===== config.mk =====
export PLATFORM = ihp-sg13g2
export DESIGN_NAME = lsu_aligned_flat
export DESIGN_NICKNAME = d
export VERILOG_FILES = /design/src/rtl/lsu_if.sv /design/src/rtl/lsu_aligned.sv /design/src/flat_wrapper.sv
export SDC_FILE = /design/constraint.sdc
export NUM_CORES = 1
export LEC_CHECK = 0
export BUFFER_PORTS_ARGS = -buffer_cell sg13g2_buf_2
export CORE_UTILIZATION = 53
export CTS_CLUSTER_DIAMETER = 150
export DETAILED_ROUTE_END_ITERATION = 6
export GPL_ROUTABILITY_DRIVEN = 0
export PLACE_DENSITY = 0.83
export SYNTH_ARGS = -nofsm -noshare
export SYNTH_HDL_FRONTEND = slang
export SYNTH_SLANG_ARGS = --single-unit

===== constraint.sdc =====
create_clock -name clk -period 1.2 [get_ports clk]
set_input_delay 0.06 -clock clk [delete_from_list [all_inputs] [get_ports clk]]
set_output_delay 0.06 -clock clk [all_outputs]
set_load 0.02 [all_outputs]

===== src/rtl/lsu_if.sv =====
// lsu_if: decode request/response and data-cache bus bundle for the load/store unit
interface lsu_if #(
  parameter int DATA_WIDTH = 32,
  parameter int ADDR_WIDTH = 32
);
  localparam int NB = DATA_WIDTH / 8;
  logic                  req_valid;
  logic                  req_ready;
  logic                  req_we;
  logic [1:0]            req_size;
  logic                  req_unsigned;
  logic [ADDR_WIDTH-1:0] req_addr;
  logic [DATA_WIDTH-1:0] req_wdata;
  logic                  resp_valid;
  logic [DATA_WIDTH-1:0] resp_data;
  logic                  resp_err;
  logic                  dc_req;
  logic                  dc_we;
  logic [ADDR_WIDTH-1:0] dc_addr;
  logic [DATA_WIDTH-1:0] dc_wdata;
  logic [NB-1:0]         dc_be;
  logic                  dc_valid;
  logic [DATA_WIDTH-1:0] dc_rdata;
  modport slave (
    input  req_valid, req_we, req_size, req_unsigned, req_addr, req_wdata, dc_valid, dc_rdata,
    output req_ready, resp_valid, resp_data, resp_err, dc_req, dc_we, dc_addr, dc_wdata, dc_be
  );
  modport master (
    output req_valid, req_we, req_size, req_unsigned, req_addr, req_wdata, dc_valid, dc_rdata,
    input  req_ready, resp_valid, resp_data, resp_err, dc_req, dc_we, dc_addr, dc_wdata, dc_be
  );
endinterface


===== src/rtl/lsu_aligned.sv =====
// lsu_aligned: single-outstanding load/store unit with lane alignment, load extension and cache timeout
module lsu_aligned #(
  parameter int DATA_WIDTH     = 32,
  parameter int ADDR_WIDTH     = 32,
  parameter int TIMEOUT_CYCLES = 16
) (
  input logic  clk,
  input logic  rst,
  lsu_if.slave bus
);
  localparam int NB = DATA_WIDTH / 8;
  localparam int LB = $clog2(NB);
  localparam int CW = TIMEOUT_CYCLES > 1 ? $clog2(TIMEOUT_CYCLES) : 1;
  typedef enum logic [1:0] {IDLE, BUSY, RESP} state_t;
  state_t                state_q, state_d;
  logic                  we_q, uns_q, err_q;
  logic [1:0]            size_q;
  logic [LB-1:0]         lane_q;
  logic [ADDR_WIDTH-1:0] addr_q;
  logic [DATA_WIDTH-1:0] wdata_q, data_q, s, m, ld;
  logic [NB-1:0]         be_q;
  logic [CW-1:0]         cnt_q;
  logic                  acc, mis, tmo, sb;
  logic [2:0]            amask;
  logic [7:0]            bmask;
  logic [LB-1:0]         lane;
  assign lane  = bus.req_addr[LB-1:0];
  assign amask = 3'((4'd1 << bus.req_size) - 4'd1);
  assign bmask = 8'((9'd1 << (4'd1 << bus.req_size)) - 9'd1);
  assign mis   = (|(bus.req_addr[2:0] & amask)) | (bus.req_size == 2'd3 && DATA_WIDTH == 32);
  assign acc   = bus.req_valid & bus.req_ready;
  assign tmo   = (TIMEOUT_CYCLES != 0) && (cnt_q == CW'(TIMEOUT_CYCLES - 1));
  // dc_valid beats a same-cycle timeout because it is checked first
  always_comb begin
    state_d = state_q;
    if (acc) state_d = mis ? RESP : BUSY;
    else if (state_q == RESP) state_d = IDLE;
    else if (state_q == BUSY && (bus.dc_valid || tmo)) state_d = RESP;
  end
  always_comb begin
    m = '0;
    for (int i = 0; i < NB; i++) m[8*i +: 8] = {8{i < (1 << size_q)}};
    s  = bus.dc_rdata >> {lane_q, 3'b000};
    sb = size_q == 2'd0 ? s[7] : size_q == 2'd1 ? s[15] : size_q == 2'd2 ? s[31] : s[DATA_WIDTH-1];
    ld = (s & m) | ({DATA_WIDTH{sb & ~uns_q}} & ~m);
  end
  always_ff @(posedge clk) begin
    if (rst) begin
      state_q <= IDLE;
      we_q    <= 1'b0;
      uns_q   <= 1'b0;
      err_q   <= 1'b0;
      size_q  <= '0;
      lane_q  <= '0;
      addr_q  <= '0;
      wdata_q <= '0;
      data_q  <= '0;
      be_q    <= '0;
      cnt_q   <= '0;
    end else begin
      state_q <= state_d;
      cnt_q   <= state_q == BUSY ? cnt_q + 1'b1 : '0;
      if (acc) begin
        we_q    <= bus.req_we;
        uns_q   <= bus.req_unsigned;
        size_q  <= bus.req_size;
        lane_q  <= lane;
        err_q   <= mis;
        data_q  <= '0;
        addr_q  <= {bus.req_addr[ADDR_WIDTH-1:LB], LB'(0)};
        wdata_q <= bus.req_wdata << {lane, 3'b000};
        be_q    <= NB'(16'(bmask) << lane);
      end else if (state_q == BUSY && bus.dc_valid) begin
        err_q  <= 1'b0;
        data_q <= we_q ? '0 : ld;
      end else if (state_q == BUSY && tmo) begin
        err_q  <= 1'b1;
        data_q <= '0;
      end
    end
  end
  assign bus.req_ready  = ~rst & (state_q != BUSY);
  assign bus.resp_valid = state_q == RESP;
  assign bus.resp_err   = (state_q == RESP) & err_q;
  assign bus.resp_data  = state_q == RESP ? data_q : '0;
  assign bus.dc_req     = state_q == BUSY;
  assign bus.dc_we      = we_q;
  assign bus.dc_addr    = addr_q;
  assign bus.dc_wdata   = wdata_q;
  assign bus.dc_be      = be_q;
endmodule


===== src/flat_wrapper.sv =====
// flat-port wrapper written by rule: the top's interface ports become plain ports
module lsu_aligned_flat 
#(
  parameter int DATA_WIDTH     = 32,
  parameter int ADDR_WIDTH     = 32,
  parameter int TIMEOUT_CYCLES = 16
)
  (clk, rst, bus_req_valid, bus_req_we, bus_req_size, bus_req_unsigned, bus_req_addr, bus_req_wdata, bus_dc_valid, bus_dc_rdata, bus_req_ready, bus_resp_valid, bus_resp_data, bus_resp_err, bus_dc_req, bus_dc_we, bus_dc_addr, bus_dc_wdata, bus_dc_be);
  lsu_if #(.DATA_WIDTH(DATA_WIDTH), .ADDR_WIDTH(ADDR_WIDTH)) bus_i ();
  input logic clk;
  input logic rst;
  input wire logic [$bits(bus_i.req_valid)-1:0] bus_req_valid;
  input wire logic [$bits(bus_i.req_we)-1:0] bus_req_we;
  input wire logic [$bits(bus_i.req_size)-1:0] bus_req_size;
  input wire logic [$bits(bus_i.req_unsigned)-1:0] bus_req_unsigned;
  input wire logic [$bits(bus_i.req_addr)-1:0] bus_req_addr;
  input wire logic [$bits(bus_i.req_wdata)-1:0] bus_req_wdata;
  input wire logic [$bits(bus_i.dc_valid)-1:0] bus_dc_valid;
  input wire logic [$bits(bus_i.dc_rdata)-1:0] bus_dc_rdata;
  output wire logic [$bits(bus_i.req_ready)-1:0] bus_req_ready;
  output wire logic [$bits(bus_i.resp_valid)-1:0] bus_resp_valid;
  output wire logic [$bits(bus_i.resp_data)-1:0] bus_resp_data;
  output wire logic [$bits(bus_i.resp_err)-1:0] bus_resp_err;
  output wire logic [$bits(bus_i.dc_req)-1:0] bus_dc_req;
  output wire logic [$bits(bus_i.dc_we)-1:0] bus_dc_we;
  output wire logic [$bits(bus_i.dc_addr)-1:0] bus_dc_addr;
  output wire logic [$bits(bus_i.dc_wdata)-1:0] bus_dc_wdata;
  output wire logic [$bits(bus_i.dc_be)-1:0] bus_dc_be;
  assign bus_i.req_valid = bus_req_valid;
  assign bus_i.req_we = bus_req_we;
  assign bus_i.req_size = bus_req_size;
  assign bus_i.req_unsigned = bus_req_unsigned;
  assign bus_i.req_addr = bus_req_addr;
  assign bus_i.req_wdata = bus_req_wdata;
  assign bus_i.dc_valid = bus_dc_valid;
  assign bus_i.dc_rdata = bus_dc_rdata;
  assign bus_req_ready = bus_i.req_ready;
  assign bus_resp_valid = bus_i.resp_valid;
  assign bus_resp_data = bus_i.resp_data;
  assign bus_resp_err = bus_i.resp_err;
  assign bus_dc_req = bus_i.dc_req;
  assign bus_dc_we = bus_i.dc_we;
  assign bus_dc_addr = bus_i.dc_addr;
  assign bus_dc_wdata = bus_i.dc_wdata;
  assign bus_dc_be = bus_i.dc_be;
  lsu_aligned #(.DATA_WIDTH(DATA_WIDTH), .ADDR_WIDTH(ADDR_WIDTH), .TIMEOUT_CYCLES(TIMEOUT_CYCLES)) u_core (.clk(clk), .rst(rst), .bus(bus_i));
endmodule

=== Word level (Yosys, flattened, before mapping) ===
Index checks and enable logic that the tools add are counted.

* Add/subtract/negate cells: 3
* Multipliers: 0
* Div/mod/pow operators: 0
* $lt $le $gt $ge: 4
* Equality and inequality tests: 6
* Shifts and indexed selects: 6
* Mux-type cells: 13
* Bitwise operators: 13
* Reduce and logical (&&, ||, !) cells: 11

{| class="wikitable"
|+ Operators with widths
! kind !! count
|-
| two-way mux 32 bit || 4
|-
| AND 32 bit || 2
|-
| < comparator 3 x 32 -> 1 bit (first input constant) || 2
|-
| < comparator 1 x 32 -> 1 bit (first input constant) || 1
|-
| < comparator 2 x 32 -> 1 bit (first input constant) || 1
|-
| NOT 32 bit || 1
|-
| OR 32 bit || 1
|-
| left shift 1 x 2 -> 32 bit (first input constant) || 1
|-
| left shift 32 x 5 -> 32 bit || 1
|-
| right shift 32 x 5 -> 32 bit || 1
|-
| two-way mux 2 bit || 4
|-
| left shift 1 x 4 -> 8 bit (first input constant) || 1
|-
| left shift 8 x 2 -> 4 bit || 1
|-
| subtractor 8 x 1 -> 8 bit (second input constant) || 1
|-
| nonzero test 3 bit || 2
|-
| two-way mux 1 bit || 5
|-
| adder 4 x 1 -> 4 bit (second input constant) || 1
|-
| AND 1 bit || 4
|-
| equality test 2 x 1 -> 1 bit (second input constant) || 2
|-
| equality test 2 bit (second input constant) || 2
|-
| equality test 4 bit (second input constant) || 1
|-
| OR reduction 2 bit || 2
|-
| left shift 1 x 2 -> 4 bit (first input constant) || 1
|-
| AND 3 bit || 1
|-
| other kinds (9) || 13
|}

* Register bits: 111
* Latch bits: 0
* RAM bits: 0
* ROM bits: 0
* Bits of input ports: 104
* Output and inout port bits: 105
* Word-level logic and storage cells: 67
* Memories: 0

=== Depth between registers and ports, before layout ===
Gate-level depths: netlist of the first run.

* Depth after elaboration: 8
* Mapped depth: 8
* Depth with buffers taken out: 5

=== Worst setup path after synthesis of the first run ===
No wires, ideal clock.

* Path type: register to register
* Start point: register u_core.state_q[1]
* End point: register u_core.data_q[10]
* Library setup time: 0.116 ns
* Arrival time: 0.910 ns
* Data required time: 1.084 ns
* Path slack: 0.173 ns
* Stages on the path, launching flop included: 8
* Path buffers: 3
* Period minus slack after synthesis: 1.027 ns
* Path through: dfrbpq_1 nand2b_2 nor4_2 buf_8 or2_1 buf_8 buf_8 a21o_1

* Cells in the longest elaborated chain, start to end: 4
* Elaborated cells between the ends (all ways): 9
* Classes of those cells: eq/ne: 2; mux: 1; bitwise: 2; reduce/logical: 4

{| class="wikitable"
|+ Ends and longest elaborated chain
! what !! RTL line !! RTL
|-
| start: declaration || lsu_aligned.sv:15 || <nowiki>state_t state_q, state_d;</nowiki>
|-
| start signal: assignment || lsu_aligned.sv:61 || <nowiki>state_q <= state_d;</nowiki>
|-
| != test 2 x 1 -> 1 bit || lsu_aligned.sv:82 || <nowiki>assign bus.req_ready = ~rst & (state_q != BUSY);</nowiki>
|-
| AND 1 bit || lsu_aligned.sv:82 ||
|-
| AND 1 bit || lsu_aligned.sv:31 || <nowiki>assign acc = bus.req_valid & bus.req_ready;</nowiki>
|-
| OR reduction 2 bit (no line) || - ||
|-
| end signal: assignment || lsu_aligned.sv:75 || <nowiki>data_q <= we_q ? '0 : ld;</nowiki>
|-
| end: declaration || lsu_aligned.sv:20 || <nowiki>logic [DATA_WIDTH-1:0] wdata_q, data_q, s, m, ld;</nowiki>
|}

Several ways; a longest one is shown, not always the timed one.
A chain may end at the register's enable or synchronous reset.

=== Final worst setup path of the first run ===
* Start point: register u_core.state_q[0]
* End point: register u_core.data_q[24]

Same word-level chain as after synthesis.

==> impl_metrics.ini, run 1 <==
[status]
status = complete, but fails checks
violations = max-fanout violations

[detailed_routing]
dr_wl_metal4_mm = 1.45
routedWlPerCell_um = 26.2
wl_metal2_mm = 14.7
drt-total-wl_mm = 27.5
num_vias = 5833
viasPerCell = 5.56
drc = 0
drt_first_pass_iters = 5
wl_metal3_mm = 11.4
ant_nets = 0
first_iter_violations = 435
top_layer_used = Metal4

[placed_design]
preCtsSetupSlack_ps = 20.2
port_buffers = 206
place_area_mm2 = 0.0136
hpwl_mm = 21.2

[power]
total_power_mw = 9.51
pwr_density_cell_mw_per_mm2 = 622
ir_drop_v = 0.0267
p_leak_nw = 412

[critical_path]
r2r_slack_ps = 80
r2r_start = u_core.state_q[0]
cp.depth = 6
worst_ep_required_time_ps = 1370
cp.arrival_ps = 1290
crit_family = simple AND/OR/NAND/NOR gates
cp_cell_sequence = nand2b_2, nor4_2, buf_4, buf_2, o21ai_1, nand3_1
crit_buf_inv = 2
start_kind = flip-flop
cp_slowest_stage_delay_ps = 220
cp_slowest_cell = dfrbpq_1
r2r-end = u_core.data_q[24]
crit_path_end_kind = flip-flop
reg2reg_depth = 6
cp_max_fo = 8
crit_type = flip-flop to flip-flop

[cts]
cts_tree = done
clk_latency_ps = 290
htreeDepth = 4
cts.path.max_buffers = 2
clock-root-buffer = buf_8
clock_sinks = 111
clk_pin_slew_ps = 30
cts_made_buffers = 17

[yosys]
ys_ff_latch = 111
avgSynthCellArea_um2 = 17.2
synth_warnings = 1
netlist_area_mm2 = 0.0108
ys_seq_area_share_pct = 50.3
syn_inst = 630
synth_cell_type_count = 35
synthFlopType = dfrbpq_1

[global_route]
antenna_found_initial = 0
grt.overflow.total = 0
grt_max_degree = 17
track_usage_pct = 11.5
first_global_vias = 5906
grt_pass1_wl_mm = 41.3

[die]
ios = 209
tap_cells = 0
start_util_pct = 54.4
core_mm2 = 0.0199
row_count = 37
die_w_um = 178
die_h_um = 178
die-area_mm2 = 0.0316

[timing]
drv_fanout = 1
timing.final.ws_setup_ps = 76.6
hold_violations = 0
slew_viol_final = 0
finalCriticalPeriod_ps = 1120
max_freq_mhz = 890
rsz0062_at_grt = yes
tns_ps = 0
worstMarginPinSlew_ps = 316
fin_crit_sh_pct = 93.6
relSlewSlack_pct = 87.4
skew_ps = 3.25
setup_violations = 0

[finish]
drive_gt1_share_pct = 26.0
area_delta_synth_final_pct = 41.5
postLayoutCoreUtil_pct = 77.0
finalInstanceArea_mm2 = 0.0153
fin_nets = 1154
antenna_cells = 0

[worst_hold_path]
hp-start = bus_dc_rdata[29]
min_path_type = input port to flip-flop
whs_endpoint = u_core.data_q[29]
hold_depth = 3

[flow_run]
drv_cap = 0
-- timing repair --
item	4_1_cts	5_1_grt
setup buffers	0	6
resized for setup	6	21
setup endpoints to repair	32	67
hold buffers	50	0
pin swaps	0	4
hold endpoints to repair	51	0
-- per-stage QoR --
step	hold slack [ps]	instances
finish	21.9	1049
global route	30.8	1049
CTS	6.25	1043
detailed placement	222	975
global placement	220	975
floorplan	156	741
-- worst reg2reg max path, stage by stage, from the launching register on --
cell and delay, ps:
dfrbpq_1 220, nand2b_2 150, nor4_2 160, buf_4 170, buf_2 140, o21ai_1 100, nand3_1 60
-- metal layers --
| metal | vias to the layer above | GRT usage [%] |
|---|---|---|
| Metal5 | - | 0 |
| Metal4 | 0 | 0.472 |
| Metal3 | 205 | 16.8 |
| Metal2 | 2650 | 30.3 |
| Metal1 | 2978 | - |
-- worst max-delay path by stage --
stage / start / endpoint / slack, ps
after floorplan: u_core.state_q[1] / u_core.data_q[10] / 170
after global placement: u_core.state_q[1] / u_core.data_q[28] / 70
after detailed placement: u_core.state_q[1] / u_core.data_q[24] / 20
after CTS: u_core.state_q[1] / u_core.data_q[17] / 20
after global routing: u_core.state_q[0] / u_core.bus.dc_wdata[12] / -20
final: u_core.state_q[0] / u_core.data_q[24] / 80
-- final cells by class --
cell class	count	area, µm²
sequential	111	5440
multi-input combinational	448	4650
fill	816	4580
timing repair buffer	347	3550
tie	113	820
clock buffer	17	749
inverter	12	74.4
clock inverter	1	5.44
-- logic make-up (layout without fill, tap and decap cells) --
kind of cell / after synthesis / count (layout) / share of synthesized area [%]
compound gates: 137 / 137 / 12.7
xor+xnor: 3 / 3 / 0.403
buf+inv: 69 / 377 / 6.93
flops: 111 / 111 / 50.3
mux: 43 / 43 / 9.07
other cells: 2 / 113 / 0.134
simple gates: 265 / 265 / 20.5
-- sequential cells by signal, summed over array words and instances, names as in the netlist --
signal and flops:
u_core.err_q 1, u_core.bus.dc_we 1, u_core.lane_q 2, u_core.bus.dc_be 4, u_core.data_q 32, u_core.cnt_q 4, u_core.size_q 2, u_core.bus.dc_wdata 32
u_core.state_q 2, u_core.bus.dc_addr 30, u_core.uns_q 1
-- cells in the final DEF (no fill, tap or decap), types with 10 or more instances in the layout --
| cell type | netlist | final |
|---|---|---|
| inv_1 | 9 | 10 |
| nand2_1 | 122 | 122 |
| dlygate4sd3_1 | 0 | 50 |
| o21ai_1 | 88 | 88 |
| mux2_1 | 33 | 33 |
| buf_1 | 17 | 59 |
| a21o_1 | 14 | 14 |
| nor3_1 | 22 | 17 |
| and2_1 | 33 | 33 |
| nand3_1 | 28 | 28 |
| a21oi_1 | 14 | 14 |
| dfrbpq_1 | 111 | 109 |
| nor2b_1 | 13 | 11 |
| mux4_1 | 10 | 10 |
| buf_2 | 17 | 222 |
| nor2_1 | 24 | 24 |
| buf_16 | 0 | 16 |
| tiehi | 1 | 111 |
| a22oi_1 | 10 | 10 |
-- report_power, final --
| group | internal [mW] | switching (mW) |
|---|---|---|
| Clock | 2.00 | 1.04 |
| Combinational | 0.545 | 0.605 |
| Sequential | 5.25 | 0.0740 |
-- Yosys cell counts, types with 2 or more instances --
library cell	number	area (µm²)
inv_1	9	49.0
a21o_1	14	178
a22oi_1	10	108
o21ai_1	88	798
buf_8	7	165
buf_2	17	154
nor2_1	24	174
xor2_1	2	29.0
buf_4	16	232
a21oi_2	2	29.0
buf_1	17	123
nor3_1	22	200
and2_1	33	299
inv_2	2	14.5
a221oi_1	9	131
and4_1	2	29.0
nor2b_1	13	118
nand3_1	28	254
dfrbpq_1	111	5440
nand3b_1	9	114
nand2_1	122	885
mux2_1	33	599
mux4_1	10	381
a21oi_1	14	127
or2_1	6	54.4
(Power assumes the default switching activity.)
==> run 2, diff against run 1 <==
--- a/config.mk
+++ b/config.mk
@@ -11,6 +11,7 @@
 export DETAILED_ROUTE_END_ITERATION = 6
 export GPL_ROUTABILITY_DRIVEN = 0
 export PLACE_DENSITY = 0.83
+export RECOVER_POWER = 50
 export SYNTH_ARGS = -nofsm -noshare
 export SYNTH_HDL_FRONTEND = slang
 export SYNTH_SLANG_ARGS = --single-unit
==> impl_metrics.ini, run 2 (synthesized netlist as in run 1, its figures left out) <==
[timing]
relSlewSlack_pct = 87.0
max_freq_mhz = 889
whs_ps = 22.8
setup_violations = 0
worstMarginPinSlew_ps = 325
rsz0062_at_grt = yes
skew_ps = 4.18
slew_viol_final = 0
tns_ps = 0
finalCriticalPeriod_ps = 1130
fin_crit_sh_pct = 93.8
hold_violations = 0
drv_fanout = 1

[detailed_routing]
drt_first_pass_iters = 5
num_vias = 5847
viasPerCell = 5.57
routedWlPerCell_um = 26.2
drc = 0
drt-total-wl_mm = 27.5
ant_nets = 0
first_iter_violations = 476

[finish]
finalInstanceArea_mm2 = 0.0152
mostFrequentLayoutCell = buf_2
fill_cells = 859
fin_nets = 1154
area_delta_synth_final_pct = 40.4
regArea_mm2 = 0.00544
drive_gt1_share_pct = 19.7
final_cell_mix = buf_2 (156), buf_1 (125), nand2_1 (122), tiehi (111), dfrbpq_1 (109)
multiInputGateArea_mm2 = 0.00465
antenna_cells = 0

[power]
pwr_density_cell_mw_per_mm2 = 624
total_power_mw = 9.47
pwr-share-clk_pct = 32.0
p_int_mw = 7.76
combPwrFrac_pct = 11.8
ir_drop_v = 0.0266
switching_share_pct = 18.1
pwr-share-seq_pct = 56.2
p_sw_mw = 1.71
p_leak_nw = 409

[critical_path]
worst_ep_required_time_ps = 1370
endpoint = u_core.data_q[24]
cp_max_fo = 8
r2r_slack_ps = 70
start_kind = flip-flop
crit_type = flip-flop to flip-flop
r2r-end = u_core.data_q[24]
crit_path_end_kind = flip-flop
worstSetupStartpoint = u_core.state_q[0]
cp.arrival_ps = 1290
reg2reg_depth = 6
r2r_start = u_core.state_q[0]

[die]
ios = 209
core_mm2 = 0.0199
die-area_mm2 = 0.0316
die_w_um = 178
die_h_um = 178
tap_cells = 0
row_count = 37
start_util_pct = 54.4

[global_route]
grt_max_degree = 17
first_global_vias = 5906
grt_pass1_wl_mm = 41.3
track_usage_pct = 11.5
antenna_found_initial = 0
grt.overflow.total = 0

[placed_design]
hpwl_mm = 21.2
place_area_mm2 = 0.0136
port_buffers = 206

[status]
status = complete, but fails checks
violations = max-fanout violations

[worst_hold_path]
hold_depth = 3
min_path_type = input port to flip-flop

[cts]
cts_made_buffers = 17
cts.path.max_buffers = 2
clock_sinks = 111
clock-root-buffer = buf_8
clk_pin_slew_ps = 30
clk_latency_ps = 290
cts_tree = done
htreeDepth = 4

[flow_run]
drv_cap = 0
==> run 2: worst min-delay path by stage <==
stage	start	to	slack [ps]
5_1_grt	bus_req_wdata[11]	u_core.bus.dc_wdata[11]	30
6_report	bus_dc_rdata[29]	u_core.data_q[29]	20
3_5_place_dp	bus_req_addr[24]	u_core.bus.dc_addr[24]	220
4_1_cts	bus_dc_rdata[29]	u_core.data_q[29]	6
3_3_place_gp	bus_req_addr[25]	u_core.bus.dc_addr[25]	220
2_1_floorplan	bus_req_addr[10]	u_core.bus.dc_addr[10]	160
==> run 2: final cells by class <==
class	count	share of cell area, %
clock inverters	1	0.0359
clock buffers	17	4.94
inverters	12	0.490
flip-flops and latches	111	35.9
multi-input cells	448	30.6
repair buffers	347	22.6
tie cells	113	5.40
==> run 2: through the flow <==
stage | cells | util, % | setup WS [ps]
2_1_floorplan | 741 | - | 173
3_3_place_gp | 975 | 68.2 | 74.9
3_5_place_dp | 975 | 68.2 | 20.2
4_1_cts | 1043 | 76.2 | 18.3
5_1_grt | 1049 | 76.4 | -19.5
6_report | 1049 | 76.4 | 74.6
==> run 2: per-layer routing <==
layer / vias to the layer above / routed length [µm] / global-route usage (%)
Metal5: - / 0 / 0
Metal4: 0 / 1370 / 0.472
Metal3: 201 / 11400 / 16.8
Metal2: 2668 / 14700 / 30.3
Metal1: 2978 / - / -
==> run 2: timing repair <==
| action | in CTS | in global routing |
|---|---|---|
| endpoints found under the hold margin | 51 | 0 |
| endpoints found under the setup margin | 32 | 67 |
| pin swaps | 0 | 4 |
| gates resized for setup | 6 | 21 |
| gates cloned | 0 | 0 |
| hold buffers | 50 | 0 |
| setup buffers | 0 | 6 |
==> run 2: power by group through the flow <==
| stage | Clock (mW) | Combinational (mW) | Sequential [mW] |
|---|---|---|---|
| CTS | 3.06 | 1.11 | 5.32 |
| floorplan | 0 | 0.529 | 5.43 |
| finish | 3.03 | 1.12 | 5.32 |
| global placement | 0 | 0.977 | 5.36 |
| global route | 3.20 | 1.21 | 5.33 |
| detailed placement | 0 | 0.999 | 5.37 |
==> run 2: critical path, stage by stage, from the launching register on <==
cell      delay [ps]
dfrbpq_1         220
nand2b_2         150
nor4_2           160
buf_4            170
buf_2            140
o21ai_1          110
nand3_1           60
==> run 3, diff against run 2 <==
--- a/config.mk
+++ b/config.mk
@@ -5,9 +5,9 @@
 export SDC_FILE = /design/constraint.sdc
 export NUM_CORES = 1
 export LEC_CHECK = 0
+export ABC_AREA = 1
 export BUFFER_PORTS_ARGS = -buffer_cell sg13g2_buf_2
 export CORE_UTILIZATION = 53
-export CTS_CLUSTER_DIAMETER = 150
 export DETAILED_ROUTE_END_ITERATION = 6
 export GPL_ROUTABILITY_DRIVEN = 0
 export PLACE_DENSITY = 0.83
==> impl_metrics.ini, run 3 <==
[global_route]
use_metal3_pct = 17.2
first_global_vias = 6387
grt_pass1_wl_mm = 43.0
metal2_usage_pct = 31.7
antenna_found_initial = 0
grt_max_degree = 17
grt_busiest_layer = Metal2
grt_use_metal4_pct = 0.500
track_usage_pct = 11.9
grt.overflow.total = 0

[critical_path]
crit_type = flip-flop to flip-flop
worstSetupStartpoint = u_core.lane_q[0]
start_kind = flip-flop
worst_ep_required_time_ps = 1350
cp_max_fo = 5
cp.arrival_ps = 1410
r2r_start = u_core.lane_q[0]
reg2reg_depth = 10
crit_path_end_kind = flip-flop

[yosys]
ys_seq_area_share_pct = 50.2
avgSynthCellArea_um2 = 14.7
netlist_top_cells_area = dfrbpq_1 (50%), nand2_1 (9.5%), o21ai_1 (7.7%)
synth_cell_type_count = 26
yosysMostFrequentCell = nand2_1
synth_top_area_share_pct = 50.2
synth_warnings = 1
netlist_area_mm2 = 0.0108
synthFlopType = dfrbpq_1
synth.top_cells.by_count = nand2_1 (141), dfrbpq_1 (111), o21ai_1 (92)
synth_largest_area_cell = dfrbpq_1
ys_ff_latch = 111
syn_inst = 735

[worst_hold_path]
min_path_type = input port to flip-flop
hp-start = bus_req_wdata[20]
hold_depth = 3

[power]
combPwrFrac_pct = 12.9
p_leak_nw = 387
p_sw_mw = 1.85
pwr_density_cell_mw_per_mm2 = 618
total_power_mw = 9.58
pwr-share-seq_pct = 55.2
switching_share_pct = 19.4
p_int_mw = 7.73
pwr-share-clk_pct = 31.8
ir_drop_v = 0.0140

[cts]
cts.path.max_buffers = 2
clock-root-buffer = buf_8
htreeDepth = 4
clk_pin_slew_ps = 30
clk_latency_ps = 290
clock_sinks = 111
cts_tree = done
cts_made_buffers = 17

[timing]
finalCriticalPeriod_ps = 1260
max_freq_mhz = 794
timing.final.ws_setup_ps = -60.2
tns_ps = -60.2
rsz0062_at_grt = yes
slew_viol_final = 0
skew_ps = 3.15
fin_crit_sh_pct = 105
drv_fanout = 1
setup_violations = 1
hold_violations = 0
worstMarginPinSlew_ps = 220
relSlewSlack_pct = 91.2

[die]
die-area_mm2 = 0.0317
die_w_um = 178
ios = 209
tap_cells = 0
row_count = 37
start_util_pct = 54.3
die_h_um = 178
core_mm2 = 0.0199

[detailed_routing]
drt_first_pass_iters = 4
first_iter_violations = 438
drc = 0
num_vias = 6380
ant_nets = 0
viasPerCell = 5.45
routedWlPerCell_um = 25.1
drt-total-wl_mm = 29.4

[placed_design]
hpwl_mm = 21.3
preCtsSetupSlack_ps = -43.7
port_buffers = 206

[finish]
final_cell_mix = buf_2 (159), buf_1 (133), nand2_1 (121), tiehi (111), dfrbpq_1 (108)
area_delta_synth_final_pct = 43.0
fin_nets = 1276
drive_gt1_share_pct = 22.2
postLayoutCoreUtil_pct = 77.7
mostFrequentLayoutCell = buf_2
antenna_cells = 0

[status]
status = complete, but fails checks
violations = max-fanout violations, negative setup slack

[flow_run]
drv_cap = 0
## run 3: final timing paths
path | end | slack [ps]
setup / recovery | u_core.data_q[16] | -60
hold / removal | u_core.bus.dc_wdata[20] | 30
setup reg to reg | u_core.data_q[16] | -60
hold reg to reg | u_core.cnt_q[0] | 270
## run 3: kinds of logic (layout without fill, tap and decap cells)
logic type / Yosys count / after routing / synth area share, %
simple gates: 316 / 316 / 23.7
compound gates: 179 / 179 / 16.0
buf+inv: 120 / 445 / 8.80
flops: 111 / 111 / 50.2
mux: 7 / 7 / 1.17
other cells: 2 / 113 / 0.134
## run 3: per-stage QoR
| stage | std cells | hold WS (ps) | cell area, µm² |
|---|---|---|---|
| 2_1_floorplan | 846 | 159 | 11600 |
| 3_3_place_gp | 1090 | 224 | 13700 |
| 3_5_place_dp | 1090 | 227 | 13700 |
| 4_1_cts | 1160 | 18.9 | 15300 |
| 5_1_grt | 1171 | 27.4 | 15500 |
| 6_report | 1171 | 32.0 | 15500 |
## run 3: critical path, stage by stage, from the launching register on
cell      delay [ps]
dfrbpq_2         240
buf_1            100
nand2_1           50
nand3_1           60
nand3_1          100
nand3_1          110
nand2_2          100
buf_2            120
o21ai_1           50
nand2_1           90
a21oi_1          110
## run 3: area by class of cell
type,count,area (µm²)
inverter,67,394
sequential,111,5440
fill,880,4450
clock inverter,1,5.44
timing repair buffer,360,3550
multi-input combinational,502,4530
tie,113,820
clock buffer,17,749
## run 3: power by group through the flow
stage / logic (mW) / clock network (mW) / registers, mW
final: 1.24 / 3.05 / 5.29
after detailed placement: 1.04 / 0 / 5.33
after global placement: 1.02 / 0 / 5.33
after global routing: 1.34 / 3.20 / 5.30
after floorplan: 0.574 / 0 / 5.39
after CTS: 1.16 / 3.07 / 5.29
## run 3: metal layers
metal   part of all wire, %  wire length, µm
Metal5                    0                0
Metal4                  4.4             1300
Metal3                   41            12100
Metal2                   55            16100
## run 3: repair_timing
item                                   CTS  global route
endpoints found under the hold margin   49             0
gates resized for setup                  5            63
hold buffers                            49             0
setup buffers                            3            11
setup endpoints to repair               29           117
pin swaps                                1            18
